File: src/rtl/cfg_frame_rx_pkg.sv
// cfg_frame_rx_pkg
//   Shared definitions for the configuration-frame UART receiver and the
//   control FSM that consumes its frames:
//     - default baud divider
//     - bit-level receiver state encoding
//     - cfg_data field positions (cmd, eep address, data)
package cfg_frame_rx_pkg;

  localparam int BAUD_DIV_DEF = 2604;

  typedef enum logic [1:0] {
    RX_IDLE  = 2'd0,
    RX_START = 2'd1,
    RX_DATA  = 2'd2,
    RX_STOP  = 2'd3
  } rx_state_e;

  // cfg_data field layout
  localparam int CFG_CMD_HI = 19;
  localparam int CFG_CMD_LO = 18;
  localparam int CFG_EEP_HI = 17;
  localparam int CFG_EEP_LO = 16;
  localparam int CFG_DAT_HI = 13;
  localparam int CFG_DAT_LO = 0;

  function automatic logic [1:0] cfg_cmd(input logic [23:0] f);
    return f[CFG_CMD_HI:CFG_CMD_LO];
  endfunction

  function automatic logic [1:0] cfg_eep(input logic [23:0] f);
    return f[CFG_EEP_HI:CFG_EEP_LO];
  endfunction

  function automatic logic [13:0] cfg_dat(input logic [23:0] f);
    return f[CFG_DAT_HI:CFG_DAT_LO];
  endfunction

endpackage

File: src/rtl/uart_rx_byte.sv
// uart_rx_byte
//   8N1 UART byte receiver, LSB first.
//   Ports:
//     clk, rst_n : clock, async active-low reset
//     i_rx       : raw serial line (idle high)
//     o_byte     : last shifted byte (valid while o_rdy is high)
//     o_rdy      : one-cycle strobe, byte accepted (stop bit sampled 1)
//     o_err      : one-cycle strobe, framing error (stop bit sampled 0)
//   Strobes are combinational in the stop-bit sample cycle so the frame
//   assembler can register them with a single cycle of latency.
module uart_rx_byte
  import cfg_frame_rx_pkg::*;
#(
  parameter int BAUD_DIV = BAUD_DIV_DEF,
  parameter int HALF_DIV = BAUD_DIV / 2
) (
  input  logic       clk,
  input  logic       rst_n,
  input  logic       i_rx,
  output logic [7:0] o_byte,
  output logic       o_rdy,
  output logic       o_err
);

  localparam int            CW        = $clog2(BAUD_DIV + 1);
  localparam logic [CW-1:0] BAUD_LAST = CW'(BAUD_DIV - 1);
  localparam logic [CW-1:0] HALF_LAST = CW'(HALF_DIV - 1);

  logic [1:0]    r_sync;
  logic          r_rx_d;
  logic          w_rx;
  rx_state_e     r_state, w_state_nxt;
  logic [CW-1:0] r_cnt, w_cnt_nxt;
  logic [2:0]    r_bit, w_bit_nxt;
  logic [7:0]    r_shift, w_shift_nxt;
  logic          w_rdy, w_err;

  assign w_rx = r_sync[1];

  // Two-flop synchronizer plus one delayed copy for falling-edge detect.
  always_ff @(posedge clk or negedge rst_n) begin
    if (!rst_n) begin
      r_sync <= 2'b11;
      r_rx_d <= 1'b1;
    end else begin
      r_sync <= {r_sync[0], i_rx};
      r_rx_d <= w_rx;
    end
  end

  always_ff @(posedge clk or negedge rst_n) begin
    if (!rst_n) begin
      r_state <= RX_IDLE;
      r_cnt   <= '0;
      r_bit   <= '0;
      r_shift <= '0;
    end else begin
      r_state <= w_state_nxt;
      r_cnt   <= w_cnt_nxt;
      r_bit   <= w_bit_nxt;
      r_shift <= w_shift_nxt;
    end
  end

  always_comb begin
    w_state_nxt = r_state;
    w_cnt_nxt   = r_cnt + 1'b1;
    w_bit_nxt   = r_bit;
    w_shift_nxt = r_shift;
    w_rdy       = 1'b0;
    w_err       = 1'b0;
    case (r_state)
      RX_IDLE: begin
        w_cnt_nxt = '0;
        if (r_rx_d && !w_rx) w_state_nxt = RX_START;
      end
      RX_START: begin
        // Mid start bit: a line already back high was a glitch.
        if (r_cnt == HALF_LAST) begin
          w_cnt_nxt   = '0;
          w_bit_nxt   = '0;
          w_state_nxt = w_rx ? RX_IDLE : RX_DATA;
        end
      end
      RX_DATA: begin
        if (r_cnt == BAUD_LAST) begin
          w_cnt_nxt   = '0;
          w_shift_nxt = {w_rx, r_shift[7:1]};
          w_bit_nxt   = r_bit + 3'd1;
          if (r_bit == 3'd7) w_state_nxt = RX_STOP;
        end
      end
      RX_STOP: begin
        if (r_cnt == BAUD_LAST) begin
          w_cnt_nxt   = '0;
          w_state_nxt = RX_IDLE;
          if (w_rx) w_rdy = 1'b1;
          else      w_err = 1'b1;
        end
      end
      default: w_state_nxt = RX_IDLE;
    endcase
  end

  assign o_byte = r_shift;
  assign o_rdy  = w_rdy;
  assign o_err  = w_err;

endmodule

File: src/rtl/cfg_frame_rx.sv
// cfg_frame_rx
//   Receives 3-byte configuration frames over an 8N1 UART and presents the
//   assembled 24-bit word to the control FSM.
//   Ports:
//     clk, rst_n : clock, async active-low reset
//     RX         : serial line (idle high)
//     clr_rdy    : strobe from control FSM, consumes the current frame
//     cfg_data   : last complete frame, byte 0 in [23:16]
//     frm_rdy    : frame available and not yet consumed
//     frm_err    : one-cycle pulse on framing error
//     overrun    : one-cycle pulse when an unconsumed frame is overwritten
module cfg_frame_rx
  import cfg_frame_rx_pkg::*;
#(
  parameter int BAUD_DIV = BAUD_DIV_DEF,
  parameter int HALF_DIV = BAUD_DIV / 2
) (
  input  logic        clk,
  input  logic        rst_n,
  input  logic        RX,
  input  logic        clr_rdy,
  output logic [23:0] cfg_data,
  output logic        frm_rdy,
  output logic        frm_err,
  output logic        overrun
);

  logic [7:0]  w_byte;
  logic        w_byte_rdy, w_byte_err, w_frame_done;
  logic [1:0]  r_idx;
  logic [15:0] r_asm;   // bytes 0 and 1; byte 2 goes straight to cfg_data
  logic [23:0] r_cfg;
  logic        r_rdy, r_err, r_ovr;

  uart_rx_byte #(
    .BAUD_DIV (BAUD_DIV),
    .HALF_DIV (HALF_DIV)
  ) u_rx (
    .clk    (clk),
    .rst_n  (rst_n),
    .i_rx   (RX),
    .o_byte (w_byte),
    .o_rdy  (w_byte_rdy),
    .o_err  (w_byte_err)
  );

  assign w_frame_done = w_byte_rdy && (r_idx == 2'd2);

  always_ff @(posedge clk or negedge rst_n) begin
    if (!rst_n) begin
      r_idx <= '0;
      r_asm <= '0;
      r_cfg <= '0;
      r_rdy <= 1'b0;
      r_err <= 1'b0;
      r_ovr <= 1'b0;
    end else begin
      r_err <= w_byte_err;
      r_ovr <= 1'b0;
      // Byte index survives idle gaps; only an error or a full frame resets it.
      if (w_byte_err) begin
        r_idx <= '0;
      end else if (w_byte_rdy) begin
        case (r_idx)
          2'd0: begin
            r_asm[15:8] <= w_byte;
            r_idx       <= 2'd1;
          end
          2'd1: begin
            r_asm[7:0]  <= w_byte;
            r_idx       <= 2'd2;
          end
          default: begin
            r_cfg <= {r_asm, w_byte};
            r_idx <= 2'd0;
            r_ovr <= r_rdy && !clr_rdy;
          end
        endcase
      end
      // Completion outranks a same-cycle clear.
      if (w_frame_done)  r_rdy <= 1'b1;
      else if (clr_rdy)  r_rdy <= 1'b0;
    end
  end

  assign cfg_data = r_cfg;
  assign frm_rdy  = r_rdy;
  assign frm_err  = r_err;
  assign overrun  = r_ovr;

endmodule
File: config.mk
export PLATFORM = ihp-sg13g2
export DESIGN_NAME = cfg_frame_rx
export DESIGN_NICKNAME = d
export VERILOG_FILES = /design/src/rtl/cfg_frame_rx_pkg.sv /design/src/rtl/uart_rx_byte.sv /design/src/rtl/cfg_frame_rx.sv
export SDC_FILE = /design/constraint.sdc
export NUM_CORES = 1
export LEC_CHECK = 0
export ABC_AREA = 1
export BUFFER_PORTS_ARGS = -buffer_cell sg13g2_buf_2
export CAP_MARGIN = 20
export CORE_MARGIN = 25
export CORE_UTILIZATION = 64
export CTS_BUF_LIST = sg13g2_buf_8
export CTS_CLUSTER_SIZE = 5
export DETAILED_ROUTE_END_ITERATION = 10
export PLACE_DENSITY = 0.95
export REMOVE_ABC_BUFFERS = 1
export SETUP_SLACK_MARGIN = 0.5
export SYNTH_ARGS = -nofsm -noshare
export SYNTH_HDL_FRONTEND = slang
export SYNTH_SLANG_ARGS = --single-unit
File: constraint.sdc
create_clock -name clk -period 2 [get_ports clk]
set_input_delay 0.3 -clock clk [delete_from_list [all_inputs] [get_ports clk]]
set_output_delay 0.3 -clock clk [all_outputs]
set_load 0.01 [all_outputs]
==> results of run 1 <==
[timing repair]
action,CTS,global route
setup endpoints to repair,10,31
gates resized for setup,1,10
setup buffers,2,4
pin swaps,1,3
[registers in the layout, summed over array words and instances (netlist names)]
name and count:
cfg_data 24, r_asm 16, u_rx.r_cnt 12, u_rx.o_byte 8, u_rx.r_bit 3, r_idx 2, u_rx.r_state 2, u_rx.r_sync 2
frm_err 1, frm_rdy 1, overrun 1, u_rx.r_rx_d 1
[power groups by stage]
stage               Combinational (mW)  Clock [mW]  Sequential [mW]
global placement                 0.175           0             2.10
floorplan                        0.123           0             2.09
global route                     0.211        1.08             2.09
detailed placement               0.183           0             2.10
finish                           0.191        1.01             2.09
CTS                              0.185        1.02             2.09
[worst paths after layout]
check,from,to,depth (start not counted)
min reg2reg,u_rx.r_sync[0],u_rx.r_sync[1],0
max reg2reg,u_rx.r_cnt[10],cfg_data[19],9
max,u_rx.r_cnt[10],cfg_data[19],9
min in group asynchronous,rst_n,u_rx.r_state[0],1
min,RX,u_rx.r_sync[0],2
max in group asynchronous,rst_n,cfg_data[18],3
[per-layer routing]
layer   track usage [%]  vias to the layer above  part of all wire (%)
Metal4           0.2148                        0                   5.9
Metal2            19.21                     1205                    56
Metal5                0                        -                     0
Metal1                -                     1226                     -
Metal3            8.673                       99                    38
[through the flow]
step	area, um2	setup WS (ns)	hold slack (ns)	utilization [%]	std cells
after global routing	6443	0.4427	0.1611	75.88	389
after detailed placement	5915	0.4391	0.1896	69.66	359
final	6443	0.5373	0.1776	75.88	389
after CTS	6370	0.5704	0.1667	75.02	385
after global placement	5915	0.6031	0.1882	69.66	359
after floorplan	5469	0.02438	0.1836	-	305
[cells by family (layout without fill, tap and decap cells)]
family / count (synthesis) / after routing
flip-flops: 73 / 73
XOR/XNOR: 1 / 1
AO/OA/AOI/OAI: 64 / 64
AND/OR/NAND/NOR: 125 / 125
buffers and inverters: 53 / 126
[synthesized netlist by cell type, drive strengths merged]
cell type / instances / area, um2
nor4: 4 / 76.20
nand2b: 3 / 32.66
dfrbpq: 73 / 3576
a21oi: 8 / 72.58
inv: 42 / 235.9
and2: 1 / 9.072
nor2: 26 / 199.6
nand2: 64 / 475.4
nand4: 4 / 43.55
buf: 11 / 199.6
nor2b: 2 / 18.14
o21ai: 55 / 499.0
a22oi: 1 / 10.85
nand3: 7 / 63.50
xnor2: 1 / 14.52
nor3: 14 / 141.5
[layout make-up]
type / count / share of cell area (%)
flip-flops and latches: 73 / 55.51
multi-input cells: 190 / 25.99
repair buffers: 60 / 7.970
clock buffers: 17 / 6.224
inverters: 42 / 3.717
clock inverters: 7 / 0.5914
[critical path: cells and delay by family, from the launching register on]
kind | cells | cell delay (ns)
DFF | 1 | 0.21
and+or+nand+nor | 6 | 0.77
AOI/OAI and AO/OA | 1 | 0.07
buffers and inverters | 2 | 0.29
==> key figures, run 1 <==
Global route
  – Vias in the first global route: 2442
  – Largest net degree at the start of global routing: 17
  – Initial antenna violation count: 0
  – First-pass GRT wire length: 15850 um
  – GRT Residual Overflow: 0
  – GRT Overall Usage: 6.706%

Pwr
  – Clock power frac: 30.7%
  – Net Sw Frac: 16.90%
  – Switching pwr: 0.5558 mW
  – Register share of total power: 63.5%
  – Power after layout: 3.289 mW
  – Combinational share of power: 5.8%
  – Peak supply drop: 0.006443 V
  – P per Cell Area: 510.5 nW/um2
  – Leakage power: 176.5 nW
  – Internal power: 2.733 mW

Timing
  – Max-Slew Margin vs Limit: 90.23%
  – Max Slew Vio Count: 0
  – Slew @ Worst Pin: 0.2451 ns
  – Fmax: 683.7 MHz
  – Layout Skew: 0.004409 ns
  – Pins over their fanout limit: 1
  – Unrepaired setup endpoints after global routing: yes
  – Tcrit/Tclk final: 73.13%
  – Final hold vios: 0
  – Final Setup Violations: 0
  – Post-layout minimum cycle time: 1.463 ns
  – Setup TNS: 0 ns

Finish
  – Most common cell after layout, fill and taps aside: dfrbpq_1
  – Seq. cell area: 3576 um2
  – Fillcell total: 314
  – Ant diodes: 0
  – Most frequent cells in the layout: dfrbpq_1, nand2_1, o21ai_1
  – Layout area overhead: 13.67%
  – Area of the multi-input gates: 1675 um2
  – Share of layout cells above drive strength 1: 18.51%
  – Final #Nets: 388

Logic synthesis
  – Post-synth cell types: 25
  – Synth warnings: 1
  – Post-synthesis compound-gate area fraction: 10.27%
  – Synthesized instance count: 316
  – Largest family of logic cells by synthesized area: simple AND/OR/NAND/NOR gates
  – Simple-Gate Fraction of Synth Area: 18.69%
  – Cell area after synthesis: 5668 um2
  – Post-synthesis xor/xnor area fraction: 0.2561%
  – Sequential area share after synthesis: 63.09%
  – Mux share of post-synthesis cell area: 0%
  – Syn Area/Cell: 17.94 um2
  – Synth Register Bits: 73

Worst setup path
  – Max incr delay on CP: 0.21 ns
  – Critical Path RT: 2.10 ns
  – Worst path slowest cell: dfrbpq_1
  – Max FO, Critical Path: 8
  – Startpoint Class: register
  – Crit path DAT: 1.56 ns
  – R2R setup slack: 0.54 ns
  – CP Capture Type: register
  – CP Class: register to register
  – Critical path, cell by cell: nand2b_2 > nor3_2 > nand4_1 > nor2_1 > nand3_1 > buf_2 > buf_1 > nand2_1 > o21ai_1

CTS
  – CTS tree: done
  – CTS sink count: 73
  – Clock latency on the worst-skew pair: 0.23 ns
  – Root Driver: buf_8
  – H-tree Lvls: 4
  – CTS buffer count: 17
  – CTS clk-pin slew, worst paths: 0.03 ns
  – Clock Tree Buf Depth: 2
  – Hold_buf cts: 0

Detailed routing
  – Metal2 WL: 5668 um
  – DR WL Metal4: 597 um
  – WL/cell: 26.16 um
  – Drt drc: 0
  – DR WL Metal3: 3912 um
  – Initial DRC count: 254
  – Final WL: 10180 um
  – Vias: 2530
  – First-pass DRT Iterations: 4
  – Antenna Nets Post-Route: 0
  – Vias per std cell: 6.504

Floorplanning
  – # rows: 24
  – Full die area: 20770 um2
  – Die Height: 144.1 um
  – # Taps: 0
  – I/O pin count: 31
  – Die W: 144.1 um
  – CORE AREA: 8491 um2
  – Initial Utilization: 66.75%

Placed design
  – Post-detail-place hpwl: 6987 um
  – Routability cong.: 0.5052
  – Port Buffers: 30

Run status
  – Failing checks: fanout limit
  – Outcome: finished, violations left

Min path
  – Hold Crit Class: input port to register

Job
  – Maxcap violations: 0
(Power assumes the default switching activity.)
==> run 2, diff against run 1 <==
ABC_AREA = 0   (was 1)
CORE_UTILIZATION = 59   (was 64)
PLACE_DENSITY = 0.93   (was 0.95)
clock period = 1.46 ns   (was 2 ns; I/O delays follow)
==> run 2 against run 1 <==
Compared with the run above:
- hold slack worse by 0.077 ns
- clock skew rose by 0.0016 ns
- sequential cell count is the same
- critical endpoint is now cfg_data[4]
- via count down 13%
- the flow still finishes with violations (fanout limit)
- clock-buffer cell count unchanged
- maximum frequency is 12% higher
- synthesized cell count fell by 29%
- global-route usage rose by 0.27 points
- die area increased by 2.5%
- final area grew 6.6%
==> key figures, run 2 <==
Floorplanning
  – I/O pin count: 31 (unchanged)
  – Initial Utilization: 62.90% (was 66.75%)
  – Die Height: 145.9 um (was 144.1 um)
  – CORE AREA: 8622 um2 (was 8491 um2)
  – # Taps: 0 (unchanged)
  – Die W: 145.9 um (was 144.1 um)
  – # rows: 24 (unchanged)
  – Full die area: 21280 um2 (was 20770 um2)

Detailed routing
  – Antenna Nets Post-Route: 0 (unchanged)
  – Final WL: 10990 um (was 10180 um)
  – Vias per std cell: 6.802 (was 6.504)
  – Initial DRC count: 266 (was 254)
  – WL/cell: 34.04 um (was 26.16 um)
  – Drt drc: 0 (unchanged)
  – Vias: 2197 (was 2530)
  – First-pass DRT Iterations: 4 (unchanged)

Timing
  – Hold Slack: 0.1003 ns (was 0.1776 ns)
  – Max-Slew Margin vs Limit: 85.71% (was 90.23%)
  – Max Slew Vio Count: 0 (unchanged)
  – Layout Skew: 0.006027 ns (was 0.004409 ns)
  – Fmax: 765.5 MHz (was 683.7 MHz)
  – Slew @ Worst Pin: 0.3582 ns (was 0.2451 ns)
  – Pins over their fanout limit: 1 (unchanged)
  – Tcrit/Tclk final: 89.48% (was 73.13%)
  – Unrepaired setup endpoints after global routing: yes (unchanged)
  – Setup TNS: 0 ns (unchanged)
  – Post-layout minimum cycle time: 1.306 ns (was 1.463 ns)
  – Final Setup Violations: 0 (unchanged)
  – Final hold vios: 0 (unchanged)

Logic synthesis
  – Synth Register Bits: 73 (unchanged)
  – Predominant post-synthesis flop cell: dfrbpq_1 (unchanged)
  – Main area contributors after synthesis: dfrbpq_1, mux2_1, xnor2_1 (was dfrbpq_1, o21ai_1, nand2_1)
  – Most common cell in the netlist: dfrbpq_1 (unchanged)
  – Synth warnings: 1 (unchanged)
  – Largest area contributor in the netlist: dfrbpq_1 (unchanged)
  – Sequential area share after synthesis: 65.94% (was 63.09%)
  – Synthesized instance count: 224 (was 316)
  – Syn Area/Cell: 24.21 um2 (was 17.94 um2)
  – Post-synth cell types: 24 (was 25)
  – Commonest cells in the netlist: dfrbpq_1, mux2_1, nor2_1, nand2_1 (was dfrbpq_1, nand2_1, o21ai_1, inv_1, nor2_1)
  – Cell area after synthesis: 5423 um2 (was 5668 um2)
  – Area share of the largest cell type after synthesis: 65.94% (was 63.09%)

CTS
  – Clock Tree Buf Depth: 2 (unchanged)
  – Hold_buf cts: 0 (unchanged)
  – H-tree Lvls: 4 (unchanged)
  – CTS tree: done (unchanged)
  – Root Driver: buf_8 (unchanged)
  – CTS clk-pin slew, worst paths: 0.03 ns (about the same)
  – Clock latency on the worst-skew pair: 0.22 ns (was 0.23 ns)
  – CTS sink count: 73 (unchanged)
  – CTS buffer count: 17 (unchanged)

Global route
  – Initial antenna violation count: 0 (unchanged)
  – First-pass GRT wire length: 16420 um (was 15850 um)
  – GRT Residual Overflow: 0 (unchanged)
  – Largest net degree at the start of global routing: 17 (unchanged)
  – Vias in the first global route: 2209 (was 2442)
  – GRT Overall Usage: 6.974% (was 6.706%)

Run status
  – Outcome: finished, violations left (unchanged)
  – Failing checks: fanout limit (unchanged)

Pwr
  – P per Cell Area: 659.8 nW/um2 (was 510.5 nW/um2)
  – Leakage power: 177.5 nW (was 176.5 nW)
  – Internal power: 3.775 mW (was 2.733 mW)
  – Combinational share of power: 6.2% (was 5.8%)
  – Power after layout: 4.534 mW (was 3.289 mW)
  – Peak supply drop: 0.006126 V (was 0.006443 V)
  – Net Sw Frac: 16.74% (was 16.90%)
  – Clock power frac: 31.5% (was 30.7%)
  – Switching pwr: 0.7589 mW (was 0.5558 mW)
  – Register share of total power: 62.3% (was 63.5%)

Placed design
  – Routability cong.: 0.5051 (was 0.5052)
  – Port Buffers: 30 (unchanged)
  – Post-detail-place hpwl: 6057 um (was 6987 um)

Finish
  – Final #Nets: 322 (was 388)
  – Layout area overhead: 26.70% (was 13.67%)
  – Final core utilization: 79.69% (was 75.88%)
  – Most frequent cells in the layout: dfrbpq_1, mux2_1, buf_2 (was dfrbpq_1, nand2_1, o21ai_1)
  – Max reg flops: 24 (unchanged)
  – Most common cell after layout, fill and taps aside: dfrbpq_1 (unchanged)
  – Share of layout cells above drive strength 1: 30.34% (was 18.51%)
  – Fillcell total: 253 (was 314)
  – Ant diodes: 0 (unchanged)

Worst setup path
  – CP Class: register to register (unchanged)
  – Worst path slowest cell: dfrbpq_2 (was dfrbpq_1)
  – Critical path, cell by cell: nor4_2 > nand4_1 > buf_2 > nor2_2 > nand3_1 > buf_8 > buf_16 > mux2_1 (was nand2b_2 > nor3_2 > nand4_1 > nor2_1 > nand3_1 > buf_2 > buf_1 > nand2_1 > o21ai_1)
  – Startpoint Class: register (unchanged)
  – Max FO, Critical Path: 8 (unchanged)
  – R2r startpoint: u_rx.r_cnt[6] (was u_rx.r_cnt[10])
  – Critical Path RT: 1.56 ns (was 2.10 ns)
  – Max incr delay on CP: 0.19 ns (was 0.21 ns)
  – Crit path DAT: 1.41 ns (was 1.56 ns)
  – CP Capture Type: register (unchanged)
  – Crit. Startpoint: u_rx.r_cnt[6] (was u_rx.r_cnt[10])

Job
  – Maxcap violations: 0 (unchanged)

Min path
  – Worst min-delay path startpoint: RX (unchanged)
  – Hold Crit Class: input port to register (unchanged)
run 2: worst max-delay path: cells and delay by family, from the launching register on:
family	cells	cell delay (ns)
AND/OR/NAND/NOR	4	0.50
buffers and inverters	3	0.35
flip-flops	1	0.19
multiplexers	1	0.14
run 2: final cells by class:
type / instances / area (um2) / share of cell area [%]
sequential: 73 / 3587 / 52.20
multi-input combinational: 134 / 1816 / 26.43
timing repair buffer: 82 / 972.5 / 14.15
clock buffer: 17 / 401.0 / 5.836
inverter: 10 / 56.25 / 0.8186
clock inverter: 7 / 38.10 / 0.5545
run 2: per-stage QoR:
step / cell area [um2] / setup WS, ns / instances
2_1_floorplan: 5362 / -0.7138 / 217
3_3_place_gp: 5841 / 0.1060 / 271
3_5_place_dp: 5841 / 0.002239 / 271
4_1_cts: 6706 / 0.2516 / 316
5_1_grt: 6871 / 0.06941 / 323
6_report: 6871 / 0.1536 / 323
run 2: cell families after synthesis:
kind of cell              count (synthesis)  synth area share (%)
DFF                                      73                 65.94
and+or+nand+nor                          62                 10.30
muxes                                    48                 16.06
buffers and inverters                    17                 2.141
xor gates and xnor gates                 14                 3.747
AOI/OAI and AO/OA                        10                 1.805
run 2: path summary, 6_finish.rpt:
check	slack [ns]	cells past startpoint	endpoint
setup / recovery	0.15	8	cfg_data[4]
hold / removal	0.10	2	u_rx.r_sync[0]
setup reg to reg	0.15	8	cfg_data[4]
hold reg to reg	0.20	0	u_rx.r_sync[1]
max in group asynchronous	0.68	3	r_asm[0]
min in group asynchronous	0.37	2	cfg_data[20]
run 2: power groups by stage:
| stage | Sequential, mW | Combinational [mW] | Clock [mW] |
|---|---|---|---|
| floorplan | 2.85 | 0.0961 | 0 |
| global placement | 2.85 | 0.154 | 0 |
| detailed placement | 2.85 | 0.162 | 0 |
| CTS | 2.82 | 0.210 | 1.40 |
| global route | 2.83 | 0.307 | 1.51 |
| finish | 2.83 | 0.280 | 1.43 |
run 2: timing repair:
action / CTS / global route
endpoints found under the setup margin: 69 / 69
pin swaps: 21 / 15
cloned: 0 / 0
gates resized for setup: 38 / 17
setup buffers: 21 / 7
run 2: routing by layer:
layer	GRT usage, %	vias up	routed length (um)
Metal1	-	1037	-
Metal4	0.7681	0	871
Metal5	0	-	0
Metal2	19.37	1033	6123
Metal3	9.089	127	3999
==> run 3, diff against run 2 <==
==> constraint.sdc (replaced) <==
create_clock -name clk -period 1.46 [get_ports clk]
set_input_delay 0.146 -clock clk [delete_from_list [all_inputs] [get_ports clk]]
set_output_delay 0.146 -clock clk [all_outputs]
set_load 0.01 [all_outputs]
==> run 3 against run 2 <==
Compared with the run above:
- the run ends with fanout limit, setup timing unresolved
- core utilization up 3.7 points
- register-to-register slack got worse by 0.27 ns
- maximum frequency is 17% lower
- setup slack lost 0.27 ns
- sequential cell count stayed put
- via count increased by 11%
==> key figures, run 3 (same netlist as run 2, synthesis figures left out) <==
CTS
  – CTS buffer count: 17 (unchanged)
  – CTS tree: done (unchanged)
  – Hold_buf cts: 0 (unchanged)
  – Clock latency on the worst-skew pair: 0.23 ns (was 0.22 ns)
  – CTS sink count: 73 (unchanged)
  – CTS clk-pin slew, worst paths: 0.03 ns (about the same)
  – Clock Tree Buf Depth: 2 (unchanged)
  – Root Driver: buf_8 (unchanged)
  – H-tree Lvls: 4 (unchanged)

Placed design
  – Port Buffers: 30 (unchanged)
  – Area after DPL: 5857 um2 (was 5841 um2)
  – DP Worst Slack: 0.06079 ns (was 0.002239 ns)
  – Post-detail-place hpwl: 5824 um (was 6057 um)
  – Routability cong.: 0.5042 (was 0.5051)

Worst setup path
  – Most used cell, CP: buf_2
  – R2R setup slack: -0.12 ns (was 0.15 ns)
  – Crit path DAT: 1.67 ns (was 1.41 ns)
  – R2r startpoint: u_rx.r_cnt[2] (was u_rx.r_cnt[6])
  – Max incr delay on CP: 0.19 ns (about the same)
  – FF-to-FF path depth: 10 (was 8)
  – Critical Path RT: 1.55 ns (was 1.56 ns)
  – Startpoint Class: register (unchanged)
  – Critical path, cell by cell: nor4_2 > nand4_1 > buf_2 > or2_1 > buf_1 > buf_2 > buf_1 > buf_2 > o21ai_1 > nand2_1 (was nor4_2 > nand4_1 > buf_2 > nor2_2 > nand3_1 > buf_8 > buf_16 > mux2_1)
  – CP Class: register to register (unchanged)
  – RR Endpoint: r_idx[1] (was cfg_data[4])
  – CP Capture Type: register (unchanged)
  – Max FO, Critical Path: 4 (was 8)
  – Worst path slowest cell: dfrbpq_2 (unchanged)

Pwr
  – Internal power: 3.802 mW (was 3.775 mW)
  – Clock power frac: 31.8% (was 31.5%)
  – P per Cell Area: 639.5 nW/um2 (was 659.8 nW/um2)
  – Switching pwr: 0.7965 mW (was 0.7589 mW)
  – Peak supply drop: 0.006694 V (was 0.006126 V)
  – Leakage power: 170.5 nW (was 177.5 nW)
  – Power after layout: 4.598 mW (was 4.534 mW)
  – Register share of total power: 61.4% (was 62.3%)
  – Net Sw Frac: 17.32% (was 16.74%)
  – Combinational share of power: 6.8% (was 6.2%)

Timing
  – Setup TNS: -0.1155 ns (was 0 ns)
  – Tcrit/Tclk final: 107.9% (was 89.48%)
  – Setup WS post-layout: -0.1155 ns (was 0.1536 ns)
  – Fmax: 634.7 MHz (was 765.5 MHz)
  – Unrepaired setup endpoints after global routing: yes (unchanged)
  – Post-layout minimum cycle time: 1.575 ns (was 1.306 ns)
  – Max Slew Vio Count: 0 (unchanged)
  – Pins over their fanout limit: 1 (unchanged)
  – Final hold vios: 0 (unchanged)
  – Final Setup Violations: 1 (was 0)
  – Max-Slew Margin vs Limit: 79.97% (was 85.71%)
  – Layout Skew: 0.01034 ns (was 0.006027 ns)
  – Slew @ Worst Pin: 0.5023 ns (was 0.3582 ns)

Detailed routing
  – WL/cell: 38.51 um (was 34.04 um)
  – Final WL: 13210 um (was 10990 um)
  – Vias per std cell: 7.125 (was 6.802)
  – Drt drc: 0 (unchanged)
  – First-pass DRT Iterations: 4 (unchanged)
  – Vias: 2444 (was 2197)
  – Initial DRC count: 284 (was 266)
  – Antenna Nets Post-Route: 0 (unchanged)

Min path
  – Hold Crit Class: input port to register (unchanged)
  – End of the worst hold path: u_rx.r_sync[0] (unchanged)
  – WHS Path Cells: 2 (unchanged)
  – Worst min-delay path startpoint: RX (unchanged)

Run status
  – Outcome: finished, violations left (unchanged)
  – Failing checks: fanout limit, setup timing (was fanout limit)

Finish
  – Fin area: 7190 um2 (was 6871 um2)
  – Most frequent cells in the layout: dfrbpq_1, mux2_1, buf_2 (unchanged)
  – Most common cell after layout, fill and taps aside: dfrbpq_1 (unchanged)
  – Final #Nets: 342 (was 322)
  – Fillcell total: 215 (was 253)
  – Area of the multi-input gates: 1853 um2 (was 1816 um2)
  – Max reg flops: 24 (unchanged)
  – Final core utilization: 83.40% (was 79.69%)
  – Share of layout cells above drive strength 1: 33.24% (was 30.34%)
  – Seq. cell area: 3591 um2 (was 3587 um2)
  – Layout area overhead: 32.59% (was 26.70%)
  – Ant diodes: 0 (unchanged)

Floorplanning
  – # rows: 24 (unchanged)
  – I/O pin count: 31 (unchanged)
  – Initial Utilization: 62.90% (unchanged)
  – Full die area: 21280 um2 (unchanged)
  – # Taps: 0 (unchanged)
  – Die W: 145.9 um (unchanged)
  – Die Height: 145.9 um (unchanged)
  – CORE AREA: 8622 um2 (unchanged)

Global route
  – Initial antenna violation count: 0 (unchanged)
  – First-pass GRT wire length: 17220 um (was 16420 um)
  – Vias in the first global route: 2303 (was 2209)
  – GRT Residual Overflow: 0 (unchanged)
  – Largest net degree at the start of global routing: 17 (unchanged)
  – GRT Overall Usage: 7.490% (was 6.974%)

Job
  – Maxcap violations: 0 (unchanged)
==> run 3: cell count changes in the layout (fill, tap and decap cells not counted), sizes merged <==
cell	previous run	this run
buf	99	119
==> run 3: worst max-delay path by stage <==
stage / start / slack (ns) / end
finish: u_rx.r_cnt[2] / -0.12 / r_idx[1]
global route: u_rx.r_cnt[2] / -0.16 / r_idx[1]
CTS: u_rx.r_cnt[6] / 0.26 / r_asm[10]
detailed placement: u_rx.r_cnt[2] / 0.06 / r_asm[2]
global placement: u_rx.r_cnt[6] / 0.12 / r_asm[3]
floorplan: u_rx.r_cnt[2] / -0.71 / cfg_data[0]
==> run 3: layer usage <==
metal	up-vias	routed length [um]	global-route usage, %	part of all wire [%]
Metal1	1072	-	-	-
Metal3	154	4758	9.515	36
Metal5	-	47	0	0.36
Metal4	9	1334	0.4480	10
Metal2	1209	7069	21.51	54
==> run 3: worst max-delay path, delay by kind of cell (launching register included) <==
family | cells | cell delay (ns)
flops | 1 | 0.19
compound gates | 1 | 0.15
simple gates | 4 | 0.63
buf+inv | 5 | 0.47
==> run 3: layout make-up <==
type | count | area share [%]
multi-input cells | 134 | 25.76
flip-flops and latches | 73 | 49.94
clock inverters | 7 | 0.5299
repair buffers | 102 | 17.44
clock buffers | 17 | 5.577
inverters | 10 | 0.7570
==> run 3: what timing repair did <==
action | CTS | global route
resized for setup | 52 | 20
endpoints found under the setup margin | 69 | 69
pin swaps | 20 | 11
setup buffers | 36 | 10
==> run 3: power by group through the flow <==
stage | registers, mW | logic [mW] | clock network (mW)
after CTS | 2.82 | 0.253 | 1.39
after detailed placement | 2.85 | 0.160 | 0
final | 2.82 | 0.314 | 1.46
after global placement | 2.85 | 0.156 | 0
after floorplan | 2.85 | 0.0961 | 0
after global routing | 2.82 | 0.345 | 1.55
==> run 3: metrics by stage <==
step | cells | hold slack [ns]
final | 343 | 0.03177
after global routing | 343 | 0.02807
after CTS | 333 | 0.03041
after detailed placement | 273 | 0.1869
after global placement | 273 | 0.1859
after floorplan | 217 | 0.1836
